===== config.mk =====
export PLATFORM = ihp-sg13g2
export DESIGN_NAME = seg_scan_ctrl
export DESIGN_NICKNAME = d
export VERILOG_FILES = /design/src/rtl/seg_scan_ctrl.sv
export SDC_FILE = /design/constraint.sdc
export NUM_CORES = 1
export LEC_CHECK = 0
export ABC_CLOCK_PERIOD_IN_PS = 1900
export BUFFER_PORTS_ARGS = -buffer_cell sg13g2_buf_4
export CAP_MARGIN = 20
export CORE_MARGIN = 30
export CORE_UTILIZATION = 35
export DETAILED_ROUTE_END_ITERATION = 12
export GPL_TIMING_DRIVEN = 0
export PLACE_DENSITY = 0.54
export SYNTH_ARGS = -nofsm -noshare
export SYNTH_HDL_FRONTEND = slang
export SYNTH_SLANG_ARGS = --single-unit

===== constraint.sdc =====
create_clock -name clk -period 1.9 [get_ports clk]
set_input_delay 0.285 -clock clk [delete_from_list [all_inputs] [get_ports clk]]
set_output_delay 0.285 -clock clk [all_outputs]
set_load 0.01 [all_outputs]

===== src/rtl/seg_scan_ctrl.sv =====
// 4-digit multiplexed 7-segment scan controller with double-buffered frames; LEADING_ZERO_BLANK_EN blanks leading zeros.
// Latency: a/num/seg/frame_start are registered and move together on each slot tick; backpressure: load_ready low while pending is full.
module seg_scan_ctrl #(
  parameter int DIV = 100000
) (
  input  logic        clk,
  input  logic        rst_n,
  input  logic        load_valid,
  output logic        load_ready,
  input  logic [15:0] digits_in,
  input  logic [2:0]  num_in,
  output logic [2:0]  a,
  output logic [2:0]  num,
  output logic [6:0]  seg,
  output logic        frame_start
);

  localparam int PW = (DIV > 1) ? $clog2(DIV) : 1;
  localparam logic [PW-1:0] PMAX = PW'(DIV - 1);
  localparam logic [6:0] SEG_BLANK = 7'h7F;

  logic [PW-1:0] presc;
  logic          tick;

  logic          pend_full;
  logic [15:0]   pend_dig;
  logic [2:0]    pend_num;
  logic [15:0]   act_dig;
  logic [2:0]    act_num;

  logic [2:0]    a_nxt;
  logic          frame_end;
  logic [15:0]   act_dig_nxt;
  logic [2:0]    act_num_nxt;
  logic [6:0]    seg_nxt;
  logic [3:0]    digit_nxt;
  logic          load_fire;
  logic [2:0]    num_in_legal;

  function automatic logic [6:0] bcd_to_seg(input logic [3:0] v);
    logic [6:0] s;
    case (v)
      4'd0:    s = 7'h40;
      4'd1:    s = 7'h79;
      4'd2:    s = 7'h24;
      4'd3:    s = 7'h30;
      4'd4:    s = 7'h19;
      4'd5:    s = 7'h12;
      4'd6:    s = 7'h02;
      4'd7:    s = 7'h78;
      4'd8:    s = 7'h00;
      4'd9:    s = 7'h10;
      default: s = SEG_BLANK;
    endcase
    return s;
  endfunction

`ifdef LEADING_ZERO_BLANK_EN
  // Digit i is a leading zero when it and every active digit above it are zero.
  function automatic logic lead_zero(input logic [15:0] d, input logic [2:0] n, input logic [2:0] i);
    logic blank;
    blank = (i != 3'd0);
    for (int j = 0; j < 4; j++) begin
      if ((3'(j) >= i) && (3'(j) < n) && (d[j*4 +: 4] != 4'd0)) begin
        blank = 1'b0;
      end
    end
    return blank;
  endfunction
`endif

  assign tick       = (presc == PMAX);
  assign load_ready = !pend_full;
  assign load_fire  = load_valid && !pend_full;
  assign num        = act_num;

  always_comb begin
    num_in_legal = 3'd0;
    case (num_in)
      3'd3:    num_in_legal = 3'd3;
      3'd4:    num_in_legal = 3'd4;
      default: num_in_legal = 3'd0;
    endcase
  end

  // An empty frame parks the scan on index 0, so every tick ends a frame.
  always_comb begin
    a_nxt = a;
    if (tick) begin
      if ((act_num == 3'd0) || (a == act_num - 3'd1)) begin
        a_nxt = 3'd0;
      end else begin
        a_nxt = a + 3'd1;
      end
    end
  end

  assign frame_end = tick && (a_nxt == 3'd0);

  always_comb begin
    act_dig_nxt = act_dig;
    act_num_nxt = act_num;
    if (frame_end && pend_full) begin
      act_dig_nxt = pend_dig;
      act_num_nxt = pend_num;
    end
  end

  // Segments are derived from next-state values so they land on the same edge as a and num.
  always_comb begin
    digit_nxt = act_dig_nxt[{a_nxt[1:0], 2'b00} +: 4];
    seg_nxt   = SEG_BLANK;
    if (act_num_nxt != 3'd0) begin
`ifdef LEADING_ZERO_BLANK_EN
      if (!lead_zero(act_dig_nxt, act_num_nxt, a_nxt)) begin
        seg_nxt = bcd_to_seg(digit_nxt);
      end
`else
      seg_nxt = bcd_to_seg(digit_nxt);
`endif
    end
  end

  always_ff @(posedge clk or negedge rst_n) begin
    if (!rst_n) begin
      presc <= '0;
    end else if (tick) begin
      presc <= '0;
    end else begin
      presc <= presc + 1'b1;
    end
  end

  // Copy and capture are exclusive: copy needs full set, capture needs it clear.
  always_ff @(posedge clk or negedge rst_n) begin
    if (!rst_n) begin
      pend_full <= 1'b0;
      pend_dig  <= '0;
      pend_num  <= '0;
    end else if (frame_end && pend_full) begin
      pend_full <= 1'b0;
    end else if (load_fire) begin
      pend_full <= 1'b1;
      pend_dig  <= digits_in;
      pend_num  <= num_in_legal;
    end
  end

  always_ff @(posedge clk or negedge rst_n) begin
    if (!rst_n) begin
      act_dig     <= '0;
      act_num     <= '0;
      a           <= '0;
      seg         <= SEG_BLANK;
      frame_start <= 1'b0;
    end else begin
      act_dig     <= act_dig_nxt;
      act_num     <= act_num_nxt;
      a           <= a_nxt;
      seg         <= seg_nxt;
      frame_start <= frame_end;
    end
  end

endmodule


## Word level (Yosys, flattened, before mapping)

Memory sizes are Yosys's and may differ from the RTL's.
Index checks and enable logic that the tools add are counted.

- Register bits: 67
- Word-level logic and storage cells: 38
- Memories: 1
- Output and inout port bits: 15
- Memory bits (read-only): 112

- Reductions and logical operators: 10
- Mux-type cells: 9
- Shifts and indexed selects: 1
- Equality and inequality tests: 4
- Bitwise gates (word level): 1
- Add/subtract/negate cells: 3

Memories:

| memory | words | bits a word | read ports | clocked after Yosys merged registers in | write ports | RTL line | RTL |
|---|---|---|---|---|---|---|---|
| (name not given) | 16 | 7 | 1 | 0 | 0 | 42 | `case (v)` |

Operators with widths:

| operator | count |
|---|---|
| adder 17 x 1 -> 17 bit (second input constant) | 1 |
| equality test 17 bit (second input constant) | 1 |
| 2-to-1 mux 17 bit | 1 |
| 2-to-1 mux 16 bit | 1 |
| variable part select 16 x 5 -> 4 bit | 1 |
| 2-to-1 mux 3 bit | 3 |
| 2-to-1 mux 7 bit | 1 |
| zero test 3 bit | 2 |
| one-hot mux 3 bit (2 select lines) | 1 |
| adder 3 x 1 -> 3 bit (second input constant) | 1 |
| equality test 3 x 2 -> 1 bit (second input constant) | 1 |
| equality test 3 bit | 1 |
| equality test 3 bit (second input constant) | 1 |
| logical AND 1 bit | 3 |
| nonzero test 3 bit | 1 |
| subtractor 3 x 1 -> 3 bit (second input constant) | 1 |
| 2-to-1 mux 1 bit | 2 |
| AND reduction 2 bit | 1 |
| nonzero test 2 bit | 1 |
| zero test 1 bit | 1 |
| logical OR 1 bit | 1 |
| NOT 1 bit | 1 |

## Longest topological paths before layout

An unclocked memory read counts as a cell.

- Depth in word-level cells: 12
- Depth in mapped cells: 12

## Worst setup path after synthesis

Ideal clock, no wire load.

- Kind: flip-flop to flip-flop
- Start point: reg presc[0]
- End point: reg seg[3]
- Setup time: 0.138 ns
- Cell stages (with the launch flop): 13
- Path slack: 0.024 ns
- Buffers on the path: 2
- Arrival: 1.738 ns
- Cell sequence: dfrbpq_1 > nand4_1 > or2_1 > or4_2 > a21oi_1 > buf_2 > mux2_1 > a221oi_1 > a21o_1 > buf_4 > nand2b_1 > nand2b_1 > a221oi_1

- Longest elaborated chain between the ends: 9
- Elaborated cells on any way between the ends: 11
- Those cells by class: eq/ne (1); shift (1); mux (4); reduce/logical (4); memory (1)

Ends and longest elaborated chain:

| element | RTL line | RTL |
|---|---|---|
| start, declared | 22 | `logic [PW-1:0] presc;` |
| start signal, assigned | 130 | `presc <= presc + 1'b1;` |
| equality test 17 bit * | 72 | `assign tick = (presc == PMAX);` |
| 2-to-1 mux 3 bit | 89 | `if (tick) begin` |
| zero test 3 bit | 98 | `assign frame_end = tick && (a_nxt == 3'd0);` |
| logical AND 1 bit | 98 |  |
| logical AND 1 bit | 103 | `if (frame_end && pend_full) begin` |
| 2-to-1 mux 16 bit | 103 |  |
| variable part select 16 x 5 -> 4 bit | 111 | `digit_nxt = act_dig_nxt[{a_nxt[1:0], 2'b00} +: 4];` |
| memory (16 x 7 bit) | - |  |
| 2-to-1 mux 7 bit * | 113 | `if (act_num_nxt != 3'd0) begin` |
| end signal, assigned | 160 | `seg <= seg_nxt;` |
| end, declared | 14 | `output logic [6:0] seg,` |

Mark *: on every way between the ends. The rest lies on a longest branch, timed or not.
A chain may end at the register's enable or synchronous reset.

## Final worst setup path

- Start point: reg presc[7]
- End point: reg seg[3]

- Longest elaborated chain between the ends: 9
- Elaborated cells on any way between the ends: 11
- Those cells by class: eq/ne (1); shift (1); mux (4); reduce/logical (4); memory (1)

Ends and longest elaborated chain:

| element | RTL line | RTL |
|---|---|---|
| equality test 17 bit * | 72 |  |
| 2-to-1 mux 3 bit | 89 |  |
| zero test 3 bit | 98 |  |
| logical AND 1 bit * | 98 |  |
| net frame_end | 32 | `logic frame_end;` |
| logical AND 1 bit * | 103 |  |
| 2-to-1 mux 16 bit | 103 |  |
| variable part select 16 x 5 -> 4 bit | 111 |  |
| memory (16 x 7 bit) | - |  |
| 2-to-1 mux 7 bit * | 113 |  |

Mark *: on every way through the listed nets, which the timed path passes. The rest lies on a longest branch.

==> impl_metrics.env <==
export IMPL_layout_common_cells="buf_1, dfrbpq_1, inv_1, buf_4, nand2_1"
export IMPL_post_route_period_util_pct=110
export IMPL_clock_sinks=66
export IMPL_wl_metal4_um=376
export IMPL_r2r_cells=15
export IMPL_final_area_mm2=0.00781
export IMPL_synth_top_area_cell="dfrbpq_1"
export IMPL_max_slew_margin_pct=89.2
export IMPL_tightest_slew_ns=0.270
export IMPL_fin_skew_ns=0.00624
export IMPL_cts_root_buf="buf_4"
export IMPL_rrSetupSlack_ns=-0.19
export IMPL_path_cells="nor2b_2 -> nand4_1 -> buf_4 -> or3_2 -> a221oi_1 -> buf_1 -> nand2_2 -> buf_8 -> a21oi_2 -> a221oi_1 -> buf_4 -> buf_8 -> or2_2 -> nand2b_1 -> a221oi_1"
export IMPL_timing_rr_start="presc[7]$_DFF_PN0_"
export IMPL_ys_seq_area_share_pct=55.5
export IMPL_r2r_end="seg[3]$_DFF_PN1_"
export IMPL_dr_total_vias=2710
export IMPL_area_sequential_mm2=0.00326
export IMPL_crit_path_start_kind="flip-flop"
export IMPL_yosysWarnings=1
export IMPL_multi_input_area_mm2=0.00235
export IMPL_slowest_delay_ns=0.18
export IMPL_pwr_density_cell_mw_per_mm2=394
export IMPL_grt_antenna_before_repair=0
export IMPL_numPortBuffers=36
export IMPL_track_usage_pct=4.56
export IMPL_start_util_pct=35.2
export IMPL_synthFlopType="dfrbpq_1"
export IMPL_ys_types=32
export IMPL_hp_class="input port to flip-flop"
export IMPL_yosys_area_top_type_share_pct=55.5
export IMPL_path_buf_inv=5
export IMPL_synth_area_top_cells="dfrbpq_1, mux2_1, inv_1"
export IMPL_numCtsBuffers=17
export IMPL_antenna_cells=0
export IMPL_wl_per_cell_um=24.6
export IMPL_clk_pin_slew_worst_paths_ns=0.03
export IMPL_nets=490
export IMPL_grt_start_max_net_pins=17
export IMPL_dr_pass1_iters=4
export IMPL_gp_congestion=0.495
export IMPL_metal2_usage_pct=10.6
export IMPL_min_period_ns=2.09
export IMPL_area_growth_pct=34.1
export IMPL_die_w_um=189
export IMPL_layout_commonest_cell="buf_1"
export IMPL_fin_ws_ns=-0.186
export IMPL_vdd_ir_drop_max_mv=6.64
export IMPL_crit_fanout=6
export IMPL_cts_tree="built"
export IMPL_grtUsagemetal3_pct=7.69
export IMPL_end_kind="flip-flop"
export IMPL_hold_depth=2
export IMPL_viasPerCell=5.65
export IMPL_syn_nets=341
export IMPL_critPathSlowestCell="dfrbpq_2"
export IMPL_grt_pass1_wl_mm=18.5
export IMPL_hold_violations=0
export IMPL_worstPathRequired_ns=2.09
export IMPL_post_route_drc_count=0
export IMPL_synthCells=319
export IMPL_drv_fanout=1
export IMPL_busiest_layer="Metal2"
export IMPL_setup_viol=8
export IMPL_rsz0062_at_grt="true"
export IMPL_clock_latency_ns=0.33
export IMPL_final_cells=480
export IMPL_violations="max-fanout violations, negative setup slack"
export IMPL_place_area_mm2=0.00649
export IMPL_grt_ovfl_total=0
export IMPL_dp_cells=375
export IMPL_die_h_um=189
export IMPL_synth_seq_cells=66
export IMPL_post_dp_hpwl_mm=7.99
export IMPL_drt_total_wl_mm=11.8
export IMPL_grt_pass1_vias=2906
export IMPL_critPathTopFamily="simple AND/OR/NAND/NOR gates"
export IMPL_endpoint="seg[3]$_DFF_PN1_"
export IMPL_cap_viol_max_count=0
export IMPL_wl_metal2_mm=6.06
export IMPL_status="finished, violations left"
export IMPL_synth_area_mm2=0.00583
export IMPL_crit_cells=15
export IMPL_taps=0
export IMPL_antenna_left=0
export IMPL_slew_violations=0
export IMPL_initialDrtViolationCount=198
export IMPL_dr_wl_metal3_mm=5.35
export IMPL_ios=37
export IMPL_syn_area_per_cell_um2=18.3
export IMPL_die_area_mm2=0.0357
export IMPL_p_leak_uw=0.595
export IMPL_drive_above_1_share_pct=25.6
export IMPL_crit_path_frequent_cell="a221oi_1"
export IMPL_clk_path_buf_depth=2
export IMPL_rows=34
export IMPL_timing_fmax_mhz=479
export IMPL_n_fill_cell=967
export IMPL_cts_htree_levels=4
export IMPL_arrival_ns=2.28
export IMPL_use_metal4_pct=0.234
export IMPL_crit_start="presc[7]$_DFF_PN0_"
export IMPL_core_mm2=0.0165
export IMPL_critPathKind="flip-flop to flip-flop"
worst register-to-register path, delay by kind of cell (launching register included):
kind                   cells  stage delay (ns)
AO/OA/AOI/OAI              4             0.46
buffers and inverters      5             0.54
flip-flops                 1             0.18
AND/OR/NAND/NOR            6             0.75
flip-flops by register name, indices dropped and copies added (netlist names):
| register | flops |
|---|---|
| presc | 17 |
| act_dig | 16 |
| pend_dig | 16 |
| seg | 7 |
| a | 3 |
| num | 3 |
| pend_num | 2 |
| frame_start | 1 |
| pend_full | 1 |
power breakdown:
group          total, µW  internal [µW]  switching [µW]
registers           1940           1920            17.0
clock network       1070            656             410
logic               79.7           46.0            33.6
total               3080           2620             460
final cells by class:
| class | count | area share (%) |
|---|---|---|
| sequential | 66 | 41.7 |
| multi-input combinational | 202 | 30.1 |
| timing repair buffer | 132 | 17.7 |
| clock buffer | 17 | 5.02 |
| inverter | 40 | 2.83 |
| buffer | 9 | 1.67 |
| clock inverter | 14 | 0.975 |
what timing repair did:
action,4_1_cts,5_1_grt
resized for setup,43,31
gates cloned,0,0
setup buffers,70,15
pin swaps,23,16
setup endpoints to repair,8,12
hold buffers,0,0
through the flow:
step                      utilization (%)  setup WS [ns]  power (µW)  hold slack, ns  setup TNS [ns]
after floorplan                         -         0.0239        1980           0.257               0
after global placement               38.4         -0.316        2030           0.272           -1.77
after detailed placement             39.3         -0.535        2030           0.277           -3.14
after CTS                            46.1         -0.115        3110          0.0920          -0.671
after global routing                 47.3         -0.286        3170          0.0881           -2.17
final                                47.3         -0.186        3080           0.111           -1.14
kinds of logic after synthesis:
logic type / synth area share [%]
flip-flops: 55.5
buffers and inverters: 5.67
AND/OR/NAND/NOR: 15.0
XOR/XNOR: 4.24
multiplexers: 9.72
AO/OA/AOI/OAI: 9.87
metal layers:
metal   part of all wire [%]  vias to the layer above
Metal5                 0.093                        -
Metal4                   3.2                        2
Metal2                    51                     1205
Metal3                    45                       57
Metal1                     -                     1446
how the worst min path moves through the flow:
stage          slack (ns)                      end                from
2_1_floorplan        0.26       presc[0]$_DFF_PN0_  presc[0]$_DFF_PN0_
3_3_place_gp         0.27       presc[4]$_DFF_PN0_  presc[4]$_DFF_PN0_
3_5_place_dp         0.28       presc[4]$_DFF_PN0_  presc[4]$_DFF_PN0_
4_1_cts              0.09  pend_dig[7]$_DFFE_PN0P_        digits_in[7]
5_1_grt              0.09  pend_num[1]$_DFFE_PN0P_           num_in[2]
6_report             0.11  pend_num[1]$_DFFE_PN0P_           num_in[2]
synth_stat cells (2+ instances only):
| library cell | number |
|---|---|
| a21o_1 | 4 |
| a21oi_1 | 18 |
| a221oi_1 | 9 |
| a22oi_1 | 2 |
| and2_1 | 6 |
| buf_1 | 5 |
| buf_2 | 2 |
| buf_4 | 4 |
| dfrbpq_1 | 66 |
| inv_1 | 40 |
| mux2_1 | 27 |
| mux4_1 | 2 |
| nand2_1 | 30 |
| nand2b_1 | 6 |
| nand3_1 | 11 |
| nand3b_1 | 2 |
| nand4_1 | 5 |
| nor2_1 | 17 |
| nor2b_1 | 4 |
| nor3_1 | 5 |
| nor4_1 | 2 |
| o21ai_1 | 23 |
| or2_1 | 5 |
| xnor2_1 | 7 |
| xor2_1 | 10 |
(Power assumes the default switching activity.)
